The PDK used here is ASAP7 with modified .lib files: the timing, capacitance and power values were changed, while the .lef, .gds and wire RC files are unchanged. All results below are for the modified .lib, and differ from what the original PDK gives.

$ cat src/rtl/serial_pkg.sv
// Shared definitions for the serial link: FSM states, gap length, frame-length helper.
package serial_pkg;

    typedef enum logic [1:0] {
        IDLE  = 2'd0,
        SHIFT = 2'd1,
        GAP   = 2'd2
    } state_e;

    localparam int GAP_CYCLES = 1;

    function automatic int frame_len(input int width, input bit parity_en);
        return parity_en ? width + 1 : width;
    endfunction

endpackage

$ cat src/rtl/output_serializer_if.sv
// Word handshake plus serial link outputs; slave = serializer, master = source/observer.
interface output_serializer_if #(
    parameter int DATA_WIDTH = 25
);
    logic [DATA_WIDTH-1:0] data;
    logic                  data_valid;
    logic                  data_accept;
    logic                  serial_out;
    logic                  serial_ready;
    logic                  busy;

    modport slave (
        input  data, data_valid,
        output data_accept, serial_out, serial_ready, busy
    );

    modport master (
        output data, data_valid,
        input  data_accept, serial_out, serial_ready, busy
    );
endinterface

$ cat src/rtl/output_serializer.sv
// Parallel-to-serial transmitter, LSB first, one word in flight plus one buffered.
// Define OUTPUT_SERIALIZER_PARITY_EN to append an even-parity bit after the MSB.
module output_serializer
    import serial_pkg::*;
#(
    parameter int DATA_WIDTH = 25
) (
    input  logic                 fast_clk,
    input  logic                 reset,
    output_serializer_if.slave   link
);

`ifdef OUTPUT_SERIALIZER_PARITY_EN
    localparam bit PARITY_EN = 1'b1;
`else
    localparam bit PARITY_EN = 1'b0;
`endif

    localparam int FRAME_LEN = frame_len(DATA_WIDTH, PARITY_EN);
    localparam int CNT_W     = $clog2(FRAME_LEN);
    localparam logic [CNT_W-1:0] LAST_BIT = CNT_W'(FRAME_LEN - 1);
    localparam logic [CNT_W-1:0] GAP_LAST = CNT_W'(GAP_CYCLES - 1);

    state_e                 state_q, state_d;
    logic [CNT_W-1:0]       cnt_q, cnt_d;
    logic [FRAME_LEN-1:0]   shifter_q, shifter_d;
    logic [DATA_WIDTH-1:0]  buf_q, buf_d;
    logic                   full_q, full_d;
    logic                   accept_fire;

    function automatic logic [FRAME_LEN-1:0] frame_word(input logic [DATA_WIDTH-1:0] w);
`ifdef OUTPUT_SERIALIZER_PARITY_EN
        return {^w, w};
`else
        return w;
`endif
    endfunction

    assign accept_fire = link.data_valid && !full_q;

    // NOTE: every always_comb output gets a default first so no path can infer a latch.
    always_comb begin
        state_d   = state_q;
        cnt_d     = cnt_q;
        shifter_d = shifter_q;
        buf_d     = buf_q;
        full_d    = full_q;
        unique case (state_q)
            IDLE: begin
                if (accept_fire) begin
                    shifter_d = frame_word(link.data);
                    cnt_d     = '0;
                    state_d   = SHIFT;
                end
            end
            SHIFT: begin
                shifter_d = shifter_q >> 1;
                cnt_d     = cnt_q + 1'b1;
                if (cnt_q == LAST_BIT) begin
                    cnt_d   = '0;
                    state_d = GAP;
                end
                if (accept_fire) begin
                    buf_d  = link.data;
                    full_d = 1'b1;
                end
            end
            GAP: begin
                if (cnt_q != GAP_LAST) begin
                    cnt_d = cnt_q + 1'b1;
                    if (accept_fire) begin
                        buf_d  = link.data;
                        full_d = 1'b1;
                    end
                end else if (full_q) begin
                    // A buffered word always wins over a newly offered one.
                    shifter_d = frame_word(buf_q);
                    full_d    = 1'b0;
                    cnt_d     = '0;
                    state_d   = SHIFT;
                end else if (accept_fire) begin
                    shifter_d = frame_word(link.data);
                    cnt_d     = '0;
                    state_d   = SHIFT;
                end else begin
                    state_d = IDLE;
                end
            end
            default: state_d = IDLE;
        endcase
    end

    // NOTE: sequential state uses non-blocking assignments only.
    always_ff @(posedge fast_clk) begin
        if (!reset) begin
            state_q <= IDLE;
            cnt_q   <= '0;
            full_q  <= 1'b0;
        end else begin
            state_q <= state_d;
            cnt_q   <= cnt_d;
            full_q  <= full_d;
        end
    end

    // NOTE: datapath registers carry no reset; their contents are qualified by state_q/full_q.
    always_ff @(posedge fast_clk) begin
        shifter_q <= shifter_d;
        buf_q     <= buf_d;
    end

    assign link.data_accept  = !full_q;
    assign link.serial_ready = (state_q == SHIFT);
    assign link.serial_out   = (state_q == SHIFT) ? shifter_q[0] : 1'b0;
    assign link.busy         = (state_q != IDLE) || full_q;

endmodule

$ cat src/flat_wrapper.sv
// flat-port wrapper written by rule: the top's interface ports become plain ports
module output_serializer_flat import serial_pkg::*;
#(
    parameter int DATA_WIDTH = 25
)
  (fast_clk, reset, link_data, link_data_valid, link_data_accept, link_serial_out, link_serial_ready, link_busy);
  output_serializer_if #(.DATA_WIDTH(DATA_WIDTH)) link_i ();
  input  logic fast_clk;
  input  logic reset;
  input wire logic [$bits(link_i.data)-1:0] link_data;
  input wire logic [$bits(link_i.data_valid)-1:0] link_data_valid;
  output wire logic [$bits(link_i.data_accept)-1:0] link_data_accept;
  output wire logic [$bits(link_i.serial_out)-1:0] link_serial_out;
  output wire logic [$bits(link_i.serial_ready)-1:0] link_serial_ready;
  output wire logic [$bits(link_i.busy)-1:0] link_busy;
  assign link_i.data = link_data;
  assign link_i.data_valid = link_data_valid;
  assign link_data_accept = link_i.data_accept;
  assign link_serial_out = link_i.serial_out;
  assign link_serial_ready = link_i.serial_ready;
  assign link_busy = link_i.busy;
  output_serializer #(.DATA_WIDTH(DATA_WIDTH)) u_core (.fast_clk(fast_clk), .reset(reset), .link(link_i));
endmodule
$ cat config.mk
export PLATFORM = asap7
export DESIGN_NAME = output_serializer_flat
export DESIGN_NICKNAME = d
export VERILOG_FILES = /design/src/rtl/serial_pkg.sv /design/src/rtl/output_serializer_if.sv /design/src/rtl/output_serializer.sv /design/src/flat_wrapper.sv
export SDC_FILE = /design/constraint.sdc
export NUM_CORES = 1
export LEC_CHECK = 0
export BUFFER_PORTS_ARGS = -buffer_cell BUFx2_ASAP7_75t_R
export CORE_ASPECT_RATIO = 1.1
export CORE_MARGIN = 1.2
export CORE_UTILIZATION = 54
export CORNER = TC
export CTS_CLUSTER_SIZE = 40
export DETAILED_ROUTE_END_ITERATION = 7
export PLACE_DENSITY_LB_ADDON = 0.12
export SYNTH_ARGS = -nofsm -noshare
export SYNTH_HDL_FRONTEND = slang
export SYNTH_SLANG_ARGS = --single-unit
export TC_NLDM_LIB_FILES = /design/modified/asap7sc7p5t_AO_RVT_TT_nldm_211120.lib /design/modified/asap7sc7p5t_INVBUF_RVT_TT_nldm_220122.lib /design/modified/asap7sc7p5t_OA_RVT_TT_nldm_211120.lib /design/modified/asap7sc7p5t_SIMPLE_RVT_TT_nldm_211120.lib /design/modified/asap7sc7p5t_SEQ_RVT_TT_nldm_220123.lib
$ cat constraint.sdc
# times in ps, capacitances in fF
create_clock -name fast_clk -period 430 [get_ports fast_clk]
set_input_delay 43 -clock fast_clk [delete_from_list [all_inputs] [get_ports fast_clk]]
set_output_delay 43 -clock fast_clk [all_outputs]
set_load 10 [all_outputs]
$ cat asap7_excerpts/config.mk
# From asap7/config.mk (excerpt)
# A value set with ?= is a default, which the design's own settings replace.
export DONT_USE_CELLS          = *x1p*_ASAP7* *xp*_ASAP7*
export DONT_USE_CELLS          += SDF* ICG*
export IO_PLACER_H             ?= M4
export IO_PLACER_V             ?= M5
export PLACE_DENSITY ?= 0.60
export MIN_ROUTING_LAYER       ?= M2
export MIN_CLK_ROUTING_LAYER   ?= M4
export MAX_ROUTING_LAYER       ?= M7
$ cat asap7_excerpts/tech.lef
# From asap7/lef/asap7_tech_1x_201209.lef (excerpt)
LAYER M1
  TYPE ROUTING ;
  DIRECTION VERTICAL ;
  PITCH 0.036 ;
  WIDTH 0.018 ;
END M1
LAYER M2
  TYPE ROUTING ;
  DIRECTION HORIZONTAL ;
  WIDTH 0.018 ;
  PITCH 0.045 0.036 ;
END M2
LAYER M3
  TYPE ROUTING ;
  DIRECTION VERTICAL ;
  PITCH 0.036 ;
  WIDTH 0.018 ;
END M3
LAYER M4
  TYPE ROUTING ;
  DIRECTION HORIZONTAL ;
  PITCH 0.048 ;
  WIDTH 0.024 ;
END M4
LAYER M5
  TYPE ROUTING ;
  DIRECTION VERTICAL ;
  PITCH 0.048 ;
  WIDTH 0.024 ;
END M5
LAYER M6
  TYPE ROUTING ;
  DIRECTION HORIZONTAL ;
  PITCH 0.064 ;
  WIDTH 0.032 ;
END M6
LAYER M7
  TYPE ROUTING ;
  DIRECTION VERTICAL ;
  PITCH 0.064 ;
  WIDTH 0.032 ;
  TYPE ROUTING ;
  DIRECTION VERTICAL ;
END M7
# From asap7/lef/asap7sc7p5t_28_R_1x_220121a.lef (excerpt)
SITE asap7sc7p5t
  CLASS CORE ;
  SIZE 0.054 BY 0.270 ;
END asap7sc7p5t
$ cat asap7_excerpts/setRC.tcl
# From asap7/setRC.tcl (excerpt)
# kohm/um and fF/um, for estimates until the routed wires are extracted.
set_layer_rc -layer M2 -resistance 4.62311E-02 -capacitance 1.84542E-01
set_layer_rc -layer M3 -resistance 3.63251E-02 -capacitance 1.53955E-01
set_layer_rc -layer M4 -resistance 2.03083E-02 -capacitance 1.89434E-01
set_layer_rc -layer M5 -resistance 1.93005E-02 -capacitance 1.71593E-01
set_layer_rc -layer M6 -resistance 1.18619E-02 -capacitance 1.76146E-01
set_layer_rc -layer M7 -resistance 1.25311E-02 -capacitance 1.47030E-01
set_wire_rc -signal -resistance 3.23151E-02 -capacitance 1.73323E-01
set_wire_rc -clock -resistance 5.13971E-02 -capacitance 1.44549E-01
$ cat asap7_excerpts/modified/cells.lib
/* Modified .lib (not the original ASAP7 values) */
/* An excerpt, not the whole library; the values are the modified ones that the flow read. It holds,
   for a selection of cell families, the type with the most total area after synthesis (run 1). It
   also covers part of the worst setup path after layout (run 1). Some of that path's arcs have
   their delay table, with only the index points near the path's slews and loads. The other tables
   are samples, cut to their first index points. Units and nominal conditions, the same in each
   file, are given once. Other cells, attributes and tables are omitted. */
/* /design/modified/asap7sc7p5t_AO_RVT_TT_nldm_211120.lib (modified) */
library (asap7sc7p5t_AO_RVT_TT_nldm_211120) {
  delay_model : table_lookup;
  capacitive_load_unit (1,ff);
  leakage_power_unit : "1pW";
  time_unit : "1ps";
  voltage_unit : "1V";
  nom_voltage : 0.7;
  lu_table_template (delay_template_7x7_x1) {
    variable_1 : input_net_transition;
    variable_2 : total_output_net_capacitance;
  }
  cell (AO21x1_ASAP7_75t_R) {
    area : 0.08748;
    leakage_power () {
      value : 137.106;
    }
    pin (Y) {
      direction : output;
      function : "(A1 * A2) + (B)";
      max_capacitance : 46.08;
      timing () {
        related_pin : "A1";
        timing_sense : positive_unate;
        timing_type : combinational;
        cell_rise (delay_template_7x7_x1) {
          index_1 ("5, 10, 20");
          index_2 ("0.72, 1.44, 2.88");
          values ( \
            "24.0648, 28.788, 37.3708", \
            "25.6638, 30.3848, 38.9596", \
            "28.601, 33.327, 41.9193" \
          );
        }
      }
    }
    pin (A1) {
      direction : input;
      capacitance : 0.472621;
    }
    pin (A2) {
      direction : input;
      capacitance : 0.484517;
    }
    pin (B) {
      direction : input;
      capacitance : 0.485126;
    }
  }
}
/* /design/modified/asap7sc7p5t_INVBUF_RVT_TT_nldm_220122.lib (modified) */
library (asap7sc7p5t_INVBUF_RVT_TT_nldm_211120) {
  lu_table_template (delay_template_7x7_x1) {
    variable_1 : input_net_transition;
    variable_2 : total_output_net_capacitance;
  }
  cell (BUFx2_ASAP7_75t_R) {
    area : 0.0729;
    leakage_power () {
      value : 163.711;
    }
    pin (Y) {
      direction : output;
      function : "A";
      max_capacitance : 92.16;
    }
    pin (A) {
      direction : input;
      capacitance : 0.587707;
    }
  }
  cell (BUFx5_ASAP7_75t_R) {
    area : 0.11664;
    pin (Y) {
      direction : output;
      function : "A";
      max_capacitance : 184.32;
      timing () {
        related_pin : "A";
        timing_sense : positive_unate;
        timing_type : combinational;
        cell_fall (delay_template_7x7_x1) {
          index_1 ("40, 80");
          index_2 ("11.52, 23.04");
          values ( \
            "57.6922, 68.9577", \
            "73.2968, 84.7496" \
          );
        }
      }
    }
    pin (A) {
      direction : input;
      capacitance : 0.692777;
    }
  }
  cell (BUFx6f_ASAP7_75t_R) {
    area : 0.1458;
    pin (Y) {
      direction : output;
      function : "A";
      max_capacitance : 184.32;
      timing () {
        related_pin : "A";
        timing_sense : positive_unate;
        timing_type : combinational;
        cell_rise (delay_template_7x7_x1) {
          index_1 ("10, 20, 40");
          index_2 ("2.88, 5.76, 11.52");
          values ( \
            "22.3311, 25.6175, 31.4092", \
            "26.8267, 30.0998, 35.8674", \
            "33.606, 36.9794, 42.8104" \
          );
        }
      }
    }
    pin (A) {
      direction : input;
      capacitance : 1.32316;
    }
  }
  cell (INVx1_ASAP7_75t_R) {
    area : 0.04374;
    leakage_power () {
      value : 54.2283;
    }
    pin (Y) {
      direction : output;
      function : "!A";
      max_capacitance : 46.08;
      timing () {
        related_pin : "A";
        timing_sense : negative_unate;
        timing_type : combinational;
        cell_rise (delay_template_7x7_x1) {
          index_1 ("5, 10, 20");
          index_2 ("0.72, 1.44, 2.88");
          values ( \
            "7.73601, 11.0222, 17.4446", \
            "9.74328, 13.0098, 19.3904", \
            "12.9844, 17.1008, 23.7044" \
          );
        }
      }
    }
    pin (A) {
      direction : input;
      capacitance : 0.626127;
    }
  }
}
/* /design/modified/asap7sc7p5t_OA_RVT_TT_nldm_211120.lib (modified) */
library (asap7sc7p5t_OA_RVT_TT_nldm_211120) {
  lu_table_template (delay_template_7x7_x1) {
    variable_1 : input_net_transition;
    variable_2 : total_output_net_capacitance;
  }
  power_lut_template (power_template_7x7_x1) {
    variable_1 : input_transition_time;
    variable_2 : total_output_net_capacitance;
  }
  cell (OA211x2_ASAP7_75t_R) {
    area : 0.11664;
    leakage_power () {
      value : 210.733;
    }
    pin (Y) {
      direction : output;
      function : "(A1 * B * C) + (A2 * B * C)";
      max_capacitance : 92.16;
      timing () {
        related_pin : "A1";
        timing_sense : positive_unate;
        timing_type : combinational;
        cell_rise (delay_template_7x7_x1) {
          index_1 ("5, 10");
          index_2 ("1.44, 2.88, 5.76");
          values ( \
            "33.864, 39.2532, 48.2512", \
            "35.6777, 41.0738, 50.0611" \
          );
        }
      }
      internal_power () {
        related_pin : "C";
        when : "(!A1 * A2 * B)";
        rise_power (power_template_7x7_x1) {
          index_1 ("5, 10");
          index_2 ("1.44, 2.88");
          values ( \
            "0.200696, 0.207288", \
            "0.198594, 0.205335" \
          );
        }
      }
    }
    pin (A1) {
      direction : input;
      capacitance : 0.434402;
    }
    pin (A2) {
      direction : input;
      capacitance : 0.460048;
    }
    pin (B) {
      direction : input;
      capacitance : 0.350493;
    }
    pin (C) {
      direction : input;
      capacitance : 0.359964;
    }
  }
}
/* /design/modified/asap7sc7p5t_SIMPLE_RVT_TT_nldm_211120.lib (modified) */
library (asap7sc7p5t_SIMPLE_RVT_TT_nldm_211120) {
  lu_table_template (delay_template_7x7_x1) {
    variable_1 : input_net_transition;
    variable_2 : total_output_net_capacitance;
  }
  power_lut_template (power_template_7x7_x1) {
    variable_1 : input_transition_time;
    variable_2 : total_output_net_capacitance;
  }
  cell (AND2x2_ASAP7_75t_R) {
    area : 0.08748;
    leakage_power () {
      value : 196.22;
    }
    pin (Y) {
      direction : output;
      function : "(A * B)";
      max_capacitance : 92.16;
      timing () {
        related_pin : "B";
        timing_sense : positive_unate;
        timing_type : combinational;
        cell_fall (delay_template_7x7_x1) {
          index_1 ("20, 40");
          index_2 ("2.88, 5.76");
          values ( \
            "31.5835, 37.6895", \
            "39.136, 45.2232" \
          );
        }
      }
    }
    pin (A) {
      direction : input;
      capacitance : 0.439827;
    }
    pin (B) {
      direction : input;
      capacitance : 0.478953;
    }
  }
  cell (NAND2x1_ASAP7_75t_R) {
    area : 0.08748;
    leakage_power () {
      value : 71.1637;
    }
    pin (Y) {
      direction : output;
      function : "(!A) + (!B)";
      max_capacitance : 46.08;
      timing () {
        related_pin : "B";
        timing_sense : negative_unate;
        timing_type : combinational;
        cell_rise (delay_template_7x7_x1) {
          index_1 ("20, 40");
          index_2 ("0.72, 1.44");
          values ( \
            "19.8295, 25.0021", \
            "26.4861, 33.5433" \
          );
        }
      }
      internal_power () {
        related_pin : "B";
        rise_power (power_template_7x7_x1) {
          index_1 ("5, 10, 20");
          index_2 ("0.72, 1.44");
          values ( \
            "0.236552, 0.245962", \
            "0.227246, 0.234618", \
            "0.21804, 0.223649" \
          );
        }
      }
    }
    pin (A) {
      direction : input;
      capacitance : 0.802048;
    }
    pin (B) {
      direction : input;
      capacitance : 0.802168;
    }
  }
  cell (NOR2x1_ASAP7_75t_R) {
    area : 0.08748;
    leakage_power () {
      value : 65.6502;
    }
    pin (Y) {
      direction : output;
      function : "(!A * !B)";
      max_capacitance : 46.08;
      timing () {
        related_pin : "A";
        timing_sense : negative_unate;
        timing_type : combinational;
        cell_rise (delay_template_7x7_x1) {
          index_1 ("5, 10");
          index_2 ("0.72, 1.44, 2.88");
          values ( \
            "10.7305, 13.9744, 20.3647", \
            "12.469, 15.7384, 22.162" \
          );
        }
      }
    }
    pin (A) {
      direction : input;
      capacitance : 0.791074;
    }
    pin (B) {
      direction : input;
      capacitance : 0.803572;
    }
  }
  cell (OR3x1_ASAP7_75t_R) {
    area : 0.08748;
    leakage_power () {
      value : 111.629;
    }
    pin (Y) {
      direction : output;
      function : "(A) + (B) + (C)";
      max_capacitance : 46.08;
      timing () {
        related_pin : "A";
        timing_sense : positive_unate;
        timing_type : combinational;
        cell_rise (delay_template_7x7_x1) {
          index_1 ("5, 10, 20");
          index_2 ("0.72, 1.44, 2.88");
          values ( \
            "14.6352, 18.0015, 24.3988", \
            "16.4784, 19.8384, 26.2458", \
            "19.6409, 23.009, 29.4235" \
          );
        }
      }
    }
    pin (A) {
      direction : input;
      capacitance : 0.621084;
    }
    pin (B) {
      direction : input;
      capacitance : 0.580715;
    }
    pin (C) {
      direction : input;
      capacitance : 0.581015;
    }
  }
  cell (XOR2x2_ASAP7_75t_R) {
    area : 0.16038;
    leakage_power () {
      value : 212.973;
    }
    pin (Y) {
      direction : output;
      function : "(A * !B) + (!A * B)";
      max_capacitance : 92.16;
      timing () {
        related_pin : "A";
        timing_sense : positive_unate;
        timing_type : combinational;
        when : "!B";
        cell_rise (delay_template_7x7_x1) {
          index_1 ("5, 10");
          index_2 ("1.44, 2.88");
          values ( \
            "28.2207, 33.0068", \
            "29.6986, 34.4814" \
          );
        }
      }
    }
    pin (A) {
      direction : input;
      capacitance : 1.01292;
    }
    pin (B) {
      direction : input;
      capacitance : 1.06923;
    }
  }
}
/* /design/modified/asap7sc7p5t_SEQ_RVT_TT_nldm_220123.lib (modified) */
library (asap7sc7p5t_SEQ_RVT_TT_nldm_220123) {
  lu_table_template (delay_template_7x7) {
    variable_1 : input_net_transition;
    variable_2 : total_output_net_capacitance;
  }
  power_lut_template (passive_power_template_7x1) {
    variable_1 : input_transition_time;
  }
  cell (DFFHQNx1_ASAP7_75t_R) {
    area : 0.2916;
    leakage_power () {
      value : 277.982;
    }
    pin (QN) {
      direction : output;
      function : "IQN";
      max_capacitance : 46.08;
      timing () {
        related_pin : "CLK";
        timing_sense : non_unate;
        timing_type : rising_edge;
        cell_fall (delay_template_7x7) {
          index_1 ("20, 40");
          index_2 ("0.72, 1.44, 2.88");
          values ( \
            "98.7971, 109.053, 125.35", \
            "109.847, 120.087, 136.381" \
          );
        }
      }
    }
    pin (CLK) {
      direction : input;
      capacitance : 0.389284;
      internal_power () {
        when : "(!D * !QN)";
        fall_power (passive_power_template_7x1) {
          index_1 ("5, 10, 20");
          values ( \
            "0.688604, 0.684486, 0.677407" \
          );
        }
      }
    }
    pin (D) {
      direction : input;
      capacitance : 0.458234;
    }
    ff (IQN,IQNN) {
      clocked_on : "CLK";
      next_state : "!D";
    }
  }
}
# results with the modified .lib
# ---- The excerpt's cells in the synthesized netlist (run 1)
# lib_cell count area_um2
set synth_cells_by_type {}
lappend synth_cells_by_type {DFFHQNx1 58 16.913}
lappend synth_cells_by_type {NAND2x1 62 5.424}
lappend synth_cells_by_type {OA211x2 43 5.016}
lappend synth_cells_by_type {AO21x1 25 2.187}
lappend synth_cells_by_type {BUFx2 17 1.239}
lappend synth_cells_by_type {INVx1 16 0.700}
lappend synth_cells_by_type {OR3x1 8 0.700}
lappend synth_cells_by_type {NOR2x1 7 0.612}
lappend synth_cells_by_type {BUFx6f 3 0.437}
lappend synth_cells_by_type {AND2x2 4 0.350}
lappend synth_cells_by_type {XOR2x2 1 0.160}
lappend synth_cells_by_type {BUFx5 1 0.117}
lappend synth_cells_by_type {{other types (17)} 103 11.883}
lappend synth_cells_by_type {{all cells} 348 45.737}

# ---- Slew, load and delay along the final worst setup path (run 1)
# Extracted parasitics: loads include the wires, and delays are computed at the effective capacitance, not at the whole load.
dict set report layout_path_start {
  path_kind {reg-to-output}
  launch_clk_at_ps 88.1
}
# lib_cell arc edges wire_delay_in_ps input_transition_ps output_load_fF cell_delay_ps
set layout_path_arcs {}
lappend layout_path_arcs {DFFHQNx1 CLK->QN rise->fall 0.0 38.7 1.98 125.4}
lappend layout_path_arcs {BUFx5 A->Y fall->fall 0.1 57.5 11.79 64.1}
lappend layout_path_arcs {AND2x2 B->Y fall->fall 1.3 34.0 3.60 38.2}
lappend layout_path_arcs {NAND2x1 B->Y fall->rise 0.5 20.6 1.39 24.8}
lappend layout_path_arcs {BUFx6f A->Y rise->rise 0.1 31.5 10.16 38.1}
dict set report layout_path_end {
  t_arrival_ps 381.6
  required_time_ps 387.0
  slack_ps 5.4
}

# results with the modified .lib
==> metrics.txt, run 1 <==
# TYPE chip_impl_metric gauge
chip_impl_metric{name="switching_power",unit="W"} 0.0001862
chip_impl_metric{name="row_count",unit=""} 35
chip_impl_info{name="setup.worst_path.class",value="reg -> out"} 1
chip_impl_metric{name="timing.max_slew.rel_slack",unit="%"} 58.20
chip_impl_info{name="post-synth-top-area-cell",value="DFFHQNx1"} 1
chip_impl_metric{name="share_of_the_clock_period_used_by_the_worst_path",unit="%"} 98.74
chip_impl_metric{name="numPortBuffers",unit=""} 31
chip_impl_metric{name="design_power_total",unit="W"} 0.0006823
chip_impl_metric{name="postSynthAreaPerCell",unit="sq um"} 0.1314
chip_impl_metric{name="grt_first_pass_wirelength",unit="um"} 1507
chip_impl_info{name="cts-root-buf",value="BUFx2"} 1
chip_impl_metric{name="max_cap_viol_count",unit=""} 0
chip_impl_metric{name="drcViolationCount",unit=""} 0
chip_impl_metric{name="finalClockSkew",unit="ps"} 8.449
chip_impl_metric{name="fin_crit",unit="ps"} 424.6
chip_impl_metric{name="maxClockFrequency",unit="MHz"} 2355
chip_impl_metric{name="syn-instance-count",unit=""} 348
chip_impl_info{name="worstPathCellList",value="BUFx5, AND2x2, NAND2x1, BUFx6f"} 1
chip_impl_metric{name="grt_start_max_net_pins",unit=""} 30
chip_impl_info{name="grt_setup_unrepaired",value="true"} 1
chip_impl_metric{name="avgRoutedWirePerCell",unit="um"} 1.777
chip_impl_metric{name="clk_transition_reported_paths",unit="ps"} 41
chip_impl_metric{name="detail-route-antenna-nets",unit=""} 0
chip_impl_metric{name="critPathRequiredTime",unit="ps"} 387
chip_impl_metric{name="core_area",unit="sq um"} 82.16
chip_impl_metric{name="cp_data_arrival_time",unit="ps"} 382
chip_impl_info{name="worst_hold_path_type",value="in -> reg"} 1
chip_impl_metric{name="route.vias.total",unit=""} 3529
chip_impl_metric{name="dp.final_hpwl",unit="um"} 563.5
chip_impl_info{name="synth_top_cells_by_area",value="DFFHQNx1, NAND2x1, OA211x2, OA21x2, OAI22x1"} 1
chip_impl_metric{name="dieWidth",unit="um"} 11.17
chip_impl_metric{name="cts_buffers",unit=""} 9
chip_impl_metric{name="gp_routability_congestion",unit=""} 0.5460
chip_impl_info{name="outcome",value="completed"} 1
chip_impl_metric{name="yosysTopAreaCellShare",unit="%"} 36.98
chip_impl_metric{name="tightestPinTransition",unit="ps"} 133.8
chip_impl_metric{name="synth-seq-cells",unit=""} 58
chip_impl_metric{name="internal_portion_of_total_power",unit="W"} 0.0004961
chip_impl_metric{name="io_pins",unit=""} 32
chip_impl_metric{name="synth.distinct_cells",unit=""} 29
chip_impl_info{name="final_common_cell",value="BUFx2"} 1
chip_impl_metric{name="initial_core_util",unit="%"} 55.67
chip_impl_metric{name="part_of_the_total_power_dissipated_in_the_clock_network",unit="%"} 13.4
chip_impl_metric{name="post_route_cells_drive_above_1_share",unit="%"} 52.83
chip_impl_metric{name="yosys_warnings",unit=""} 1
chip_impl_metric{name="synth_fp_nets",unit=""} 376
chip_impl_metric{name="timing.critical_path.fanout_max",unit=""} 15
chip_impl_metric{name="setup_violations",unit=""} 0
chip_impl_metric{name="initialDrtViolationCount",unit=""} 84
chip_impl_metric{name="fill_cells",unit=""} 439
chip_impl_info{name="cp-start-kind",value="register"} 1
chip_impl_metric{name="grt_overflow",unit=""} 0
chip_impl_metric{name="vdd_drop_max",unit="V"} 0.003011
chip_impl_metric{name="combinationalPowerShare",unit="%"} 34.6
chip_impl_metric{name="layout-area-overhead-vs-synth",unit="%"} 21.04
chip_impl_metric{name="static-leakage-power",unit="nW"} 56.46
chip_impl_metric{name="cts_num_sinks",unit=""} 58
chip_impl_metric{name="timing_hold_violations_final",unit=""} 0
chip_impl_metric{name="swShare",unit="%"} 27.29
chip_impl_metric{name="design.final.nets",unit=""} 465
chip_impl_metric{name="post_detailed_route_via_to_cell_ratio",unit=""} 6.906
chip_impl_metric{name="drtPass1Iterations",unit=""} 4
chip_impl_metric{name="route.final.wire_length",unit="um"} 908
chip_impl_metric{name="cts_max_level",unit=""} 3
chip_impl_metric{name="sequentialPowerShare",unit="%"} 52.0
chip_impl_metric{name="globalRouteTotalUtil",unit="%"} 8.424
chip_impl_metric{name="worstSkewPairLatency",unit="ps"} 90
chip_impl_info{name="endpoint_kind",value="output port"} 1
chip_impl_metric{name="critical_path.n_buffers_inverters",unit=""} 2
chip_impl_info{name="crit_family",value="flip-flops"} 1
chip_impl_metric{name="largest_stage_delay_on_the_critical_path",unit="ps"} 125
chip_impl_metric{name="final_max_slew_viol_count",unit=""} 0
chip_impl_metric{name="dieHeight",unit="um"} 12.05
chip_impl_metric{name="timing.setup.tns",unit="ps"} 0
chip_impl_metric{name="synth_area",unit="sq um"} 45.74
chip_impl_metric{name="regArea",unit="sq um"} 16.93
chip_impl_info{name="critPathSlowestCell",value="DFFHQNx1"} 1
chip_impl_info{name="cts_tree",value="done"} 1
chip_impl_metric{name="floorplan_die_area",unit="sq um"} 134.7
chip_impl_metric{name="first_global_vias",unit=""} 3294
chip_impl_metric{name="area_of_the_multi_input_gates",unit="sq um"} 25.91
chip_impl_metric{name="power-per-cell-area",unit="nW/um^2"} 12330
chip_impl_metric{name="cts-root-to-sink-buffers",unit=""} 2
chip_impl_metric{name="synth-seq-area-share",unit="%"} 36.98
chip_impl_info{name="most-common-layout-cells",value="BUFx2, NAND2x1, DFFHQNx1"} 1
chip_impl_metric{name="num_antenna_cells",unit=""} 0
chip_impl_metric{name="hold_slack",unit="ps"} 3.591
registers in the layout (all words and copies together) (netlist names):
register          flops
u_core.full_q         1
u_core.shifter_q     25
u_core.buf_q         25
u_core.state_q        2
u_core.cnt_q          5
routing by layer:
metal,vias up,global-route usage [%],wire [um]
M1,1437,-,-
M5,0,2.735,19
M2,1920,19.34,365
M6,0,0,0
M7,-,0,0
M3,153,16.72,447
M4,19,2.196,76
cell families after synthesis:
family	share of synthesized area, %
compound gates	37.77
xor+xnor	0.3507
buf+inv	7.077
flops	36.98
simple gates	17.82
cell type report:
type / count / area share [%]
sequential: 58 / 30.58
timing repair buffer: 106 / 15.41
clock buffer: 10 / 1.396
inverter: 18 / 1.528
multi-input combinational: 244 / 46.80
tap: 70 / 3.687
clock inverter: 5 / 0.6057
worst register-to-register path, stage by stage, from the launching register on:
cell and delay [ps]:
DFFHQNx1 110, BUFx3 46, BUFx4f 36, OR3x4 77
OA211x2 61, OA211x2 44, AOI21x1 19
repair_timing:
action / in CTS / in global routing
endpoints found under the setup margin: 6 / 7
endpoints found under the hold margin: 38 / 0
gates resized for setup: 9 / 5
hold buffers: 53 / 0
pin swaps: 0 / 1
setup buffers: 1 / 6
cloned: 1 / 0
cell usage after synthesis:
cell type and count:
AND2x2 4, AND3x1 4, AND4x1 1, AND5x1 2, AO21x1 25, AO21x2 1
AO221x1 1, AO22x1 1, AOI21x1 5, BUFx2 17, BUFx3 7, BUFx5 1
BUFx6f 3, DFFHQNx1 58, INVx1 16, INVx2 1, INVx3 1, NAND2x1 62
NOR2x1 7, OA211x2 43, OA21x2 43, OA222x2 6, OA22x2 2, OAI21x1 4
OAI22x1 20, OR2x2 2, OR3x1 8, OR3x2 2, XOR2x2 1
power groups by stage:
stage	Clock, W	Sequential, W	Combinational [W]
2_1_floorplan	0	0.000359	0.000198
3_3_place_gp	0	0.000364	0.000214
3_5_place_dp	0	0.000364	0.000216
4_1_cts	0.0000918	0.000354	0.000231
5_1_grt	0.0000965	0.000359	0.000247
6_report	0.0000914	0.000355	0.000236
through the flow:
stage / area, sq um / std cells / setup WS, ps / utilization [%]
final: 55.36 / 511 / 5.406 / 67.38
after global routing: 55.36 / 511 / -6.706 / 67.38
after CTS: 54.63 / 505 / 1.397 / 66.50
after detailed placement: 49.12 / 435 / 7.298 / 59.79
after global placement: 49.12 / 435 / 10.93 / 59.79
after floorplan: 46.00 / 348 / -8.796 / -
final timing paths:
check / start / end / slack [ps] / depth (start not counted)
worst min-delay path: link_data[24] / u_core.shifter_q[24] / 4 / 5
worst max-delay path: u_core.state_q[0] / link_busy / 5 / 4
worst min register to register: u_core.shifter_q[23] / u_core.shifter_q[23] / 95 / 1
worst max register to register: u_core.state_q[1] / u_core.shifter_q[5] / 7 / 6
Power figures use the tool's default switching activity.
==> run 2, diff against run 1 <==
==> constraint.sdc (replaced) <==
# times in ps, capacitances in fF
create_clock -name fast_clk -period 430 [get_ports fast_clk]
set_input_delay 86 -clock fast_clk [delete_from_list [all_inputs] [get_ports fast_clk]]
set_output_delay 86 -clock fast_clk [all_outputs]
set_load 10 [all_outputs]
# results with the modified .lib
==> run 2 against run 1 <==
Against the previous run:
- the run now ends with negative setup slack unresolved
- final area fell by 5.1%
- fmax fell by 3.4%
- die area is the same
- sequential share of layout area increased by 1.7 points
- global-route usage fell by 0.30 points
- wire length fell by 0.77%
- count of clock-buffer cells in the layout grew 1
- worst hold slack improved by 4.1 ps
- final cell count decreased by 8.6%
- critical path depth stayed put
==> metrics.txt, run 2 (synthesized netlist as in run 1, its figures left out) <==
# TYPE chip_impl_metric gauge
chip_impl_info{name="outcome",value="finished with violations"} 1
chip_impl_info{name="failed_checks",value="negative setup slack"} 1
chip_impl_metric{name="swShare",unit="%"} 27.13
chip_impl_metric{name="setup.reg_to_reg.worst_slack",unit="ps"} -0.5
chip_impl_metric{name="design_power_total",unit="W"} 0.0006807
chip_impl_metric{name="dp.final_hpwl",unit="um"} 573.7
chip_impl_metric{name="combinationalPowerShare",unit="%"} 34.4
chip_impl_metric{name="dieHeight",unit="um"} 12.05
chip_impl_metric{name="core_area",unit="sq um"} 82.16
chip_impl_metric{name="route.vias.total",unit=""} 3397
chip_impl_metric{name="reg2regPathDepth",unit=""} 7
chip_impl_metric{name="drcViolationCount",unit=""} 0
chip_impl_metric{name="design.final.nets",unit=""} 420
chip_impl_metric{name="grt_overflow",unit=""} 0
chip_impl_metric{name="timing.max_slew.rel_slack",unit="%"} 69.12
chip_impl_info{name="endpoint_kind",value="output port"} 1
chip_impl_metric{name="layout_setup_ws",unit="ps"} -9.521
chip_impl_metric{name="layout-area-overhead-vs-synth",unit="%"} 14.89
chip_impl_metric{name="avgRoutedWirePerCell",unit="um"} 1.929
chip_impl_metric{name="timing.critical_path.fanout_max",unit=""} 3
chip_impl_metric{name="detail-route-antenna-nets",unit=""} 0
chip_impl_metric{name="globalRouteTotalUtil",unit="%"} 8.129
chip_impl_metric{name="clk_transition_reported_paths",unit="ps"} 40
chip_impl_metric{name="io_pins",unit=""} 32
chip_impl_metric{name="tightestPinTransition",unit="ps"} 98.81
chip_impl_metric{name="first_global_vias",unit=""} 3175
chip_impl_metric{name="grt_first_pass_wirelength",unit="um"} 1442
chip_impl_metric{name="vdd_drop_max",unit="V"} 0.002965
chip_impl_metric{name="row_count",unit=""} 35
chip_impl_info{name="most-common-layout-cells",value="NAND2x1, DFFHQNx1, OA21x2, OA211x2, BUFx2"} 1
chip_impl_metric{name="drtPass1Iterations",unit=""} 4
chip_impl_metric{name="max_cap_viol_count",unit=""} 0
chip_impl_info{name="worst_hold_path_type",value="in -> reg"} 1
chip_impl_metric{name="route.final.wire_length",unit="um"} 901
chip_impl_metric{name="numPortBuffers",unit=""} 31
chip_impl_metric{name="cts_max_level",unit=""} 3
chip_impl_metric{name="worst_slack_placed",unit="ps"} 21.47
chip_impl_metric{name="cts_buffers",unit=""} 9
chip_impl_metric{name="post_route_cells_drive_above_1_share",unit="%"} 47.86
chip_impl_metric{name="worstSkewPairLatency",unit="ps"} 89
chip_impl_metric{name="maxClockFrequency",unit="MHz"} 2275
chip_impl_metric{name="setup_violations",unit=""} 4
chip_impl_info{name="cp-start-kind",value="register"} 1
chip_impl_metric{name="part_of_the_total_power_dissipated_in_the_clock_network",unit="%"} 13.6
chip_impl_metric{name="num_antenna_cells",unit=""} 0
chip_impl_metric{name="cts_num_sinks",unit=""} 58
chip_impl_metric{name="critPathRequiredTime",unit="ps"} 344
chip_impl_info{name="cts_tree",value="done"} 1
chip_impl_metric{name="fin_crit",unit="ps"} 439.5
chip_impl_metric{name="finalClockSkew",unit="ps"} 8.391
chip_impl_metric{name="cp_data_arrival_time",unit="ps"} 354
chip_impl_info{name="setup.worst_path.class",value="reg -> out"} 1
chip_impl_info{name="critPathCapture",value="link_busy"} 1
chip_impl_metric{name="floorplan_die_area",unit="sq um"} 134.7
chip_impl_info{name="grt_setup_unrepaired",value="true"} 1
chip_impl_metric{name="static-leakage-power",unit="nW"} 54.03
chip_impl_info{name="critical_path.reg2reg.startpoint",value="u_core.state_q[0]"} 1
chip_impl_metric{name="initialDrtViolationCount",unit=""} 103
chip_impl_info{name="critical_path.startpoint",value="u_core.state_q[0]"} 1
chip_impl_metric{name="power-per-cell-area",unit="nW/um^2"} 12950
chip_impl_metric{name="gp_routability_congestion",unit=""} 0.5601
chip_impl_metric{name="share_of_the_clock_period_used_by_the_worst_path",unit="%"} 102.2
chip_impl_metric{name="sequentialPowerShare",unit="%"} 52.0
chip_impl_info{name="cts-root-buf",value="BUFx2"} 1
chip_impl_metric{name="post_detailed_route_via_to_cell_ratio",unit=""} 7.274
chip_impl_metric{name="final_max_slew_viol_count",unit=""} 0
chip_impl_metric{name="initial_core_util",unit="%"} 55.67
chip_impl_metric{name="switching_power",unit="W"} 0.0001846
chip_impl_metric{name="cts-root-to-sink-buffers",unit=""} 2
chip_impl_metric{name="internal_portion_of_total_power",unit="W"} 0.0004960
chip_impl_info{name="final_common_cell",value="NAND2x1"} 1
chip_impl_metric{name="dieWidth",unit="um"} 11.17
chip_impl_metric{name="timing_hold_violations_final",unit=""} 0
chip_impl_metric{name="grt_start_max_net_pins",unit=""} 31
chip_impl_info{name="regs_by_ff_count",value="u_core.buf_q x25, u_core.shifter_q x25, u_core.cnt_q x5"} 1
chip_impl_info{name="critical_path.reg2reg.endpoint",value="u_core.buf_q[19]"} 1
## run 2: layout make-up
cell class	count	area, sq um
clock inverters	5	0.3208
clock buffers	11	0.8456
fillers	446	29.61
flip-flops and latches	58	16.94
repair buffers	60	5.336
well taps	70	2.041
inverters	18	0.8456
multi-input cells	245	26.21
## run 2: power by group through the flow
stage	Clock [W]	Sequential, W	Combinational, W
CTS	0.0000923	0.000354	0.000229
global placement	0	0.000364	0.000216
global route	0.0000991	0.000358	0.000244
detailed placement	0	0.000364	0.000218
floorplan	0	0.000359	0.000198
finish	0.0000925	0.000354	0.000234
## run 2: worst min-delay path by stage
| stage | start | to | slack [ps] | cells after the start |
|---|---|---|---|---|
| after floorplan | reset | u_core.state_q[0] | 77 | 1 |
| after global placement | u_core.shifter_q[24] | u_core.shifter_q[24] | 96 | 1 |
| after detailed placement | u_core.shifter_q[24] | u_core.shifter_q[24] | 96 | 1 |
| after CTS | link_data[1] | u_core.buf_q[1] | 8 | 2 |
| after global routing | link_data[6] | u_core.buf_q[6] | 1 | 2 |
| final | link_data[15] | u_core.buf_q[15] | 8 | 2 |
## run 2: per-stage QoR
step           instances  hold WS (ps)  setup TNS, ps  instance area (sq um)  utilization (%)
5_1_grt              467        0.9829         -64.84                  52.55            63.96
4_1_cts              461         7.743         -30.07                  51.79            63.03
3_5_place_dp         437         96.47              0                  49.48            60.23
6_report             467         7.706         -21.85                  52.55            63.96
2_1_floorplan        348         76.61         -100.9                  46.01                -
3_3_place_gp         437         95.59              0                  49.48            60.23
## run 2: worst max-delay path, cell delays in order, from the launching register on
cell and delay [ps]:
DFFHQNx2 142, BUFx3 45, AND2x4 25, NAND2x2 15
BUFx6f 38
## run 2: repair_timing
| action | CTS | global route |
|---|---|---|
| cloned | 1 | 1 |
| hold buffers | 0 | 1 |
| resized for setup | 12 | 4 |
| hold endpoints to repair | 0 | 1 |
| setup buffers | 7 | 4 |
| endpoints found under the setup margin | 4 | 29 |
| pin swaps | 1 | 2 |
## run 2: metal layers
| layer | vias up | wire length (um) | share of wire, % | track usage, % |
|---|---|---|---|---|
| M4 | 28 | 77 | 8.5 | 2.467 |
| M3 | 161 | 443 | 49 | 15.89 |
| M6 | 0 | 0 | 0 | 0 |
| M7 | - | 0 | 0 | 0 |
| M5 | 0 | 25 | 2.8 | 2.825 |
| M1 | 1348 | - | - | - |
| M2 | 1860 | 355 | 39 | 18.47 |
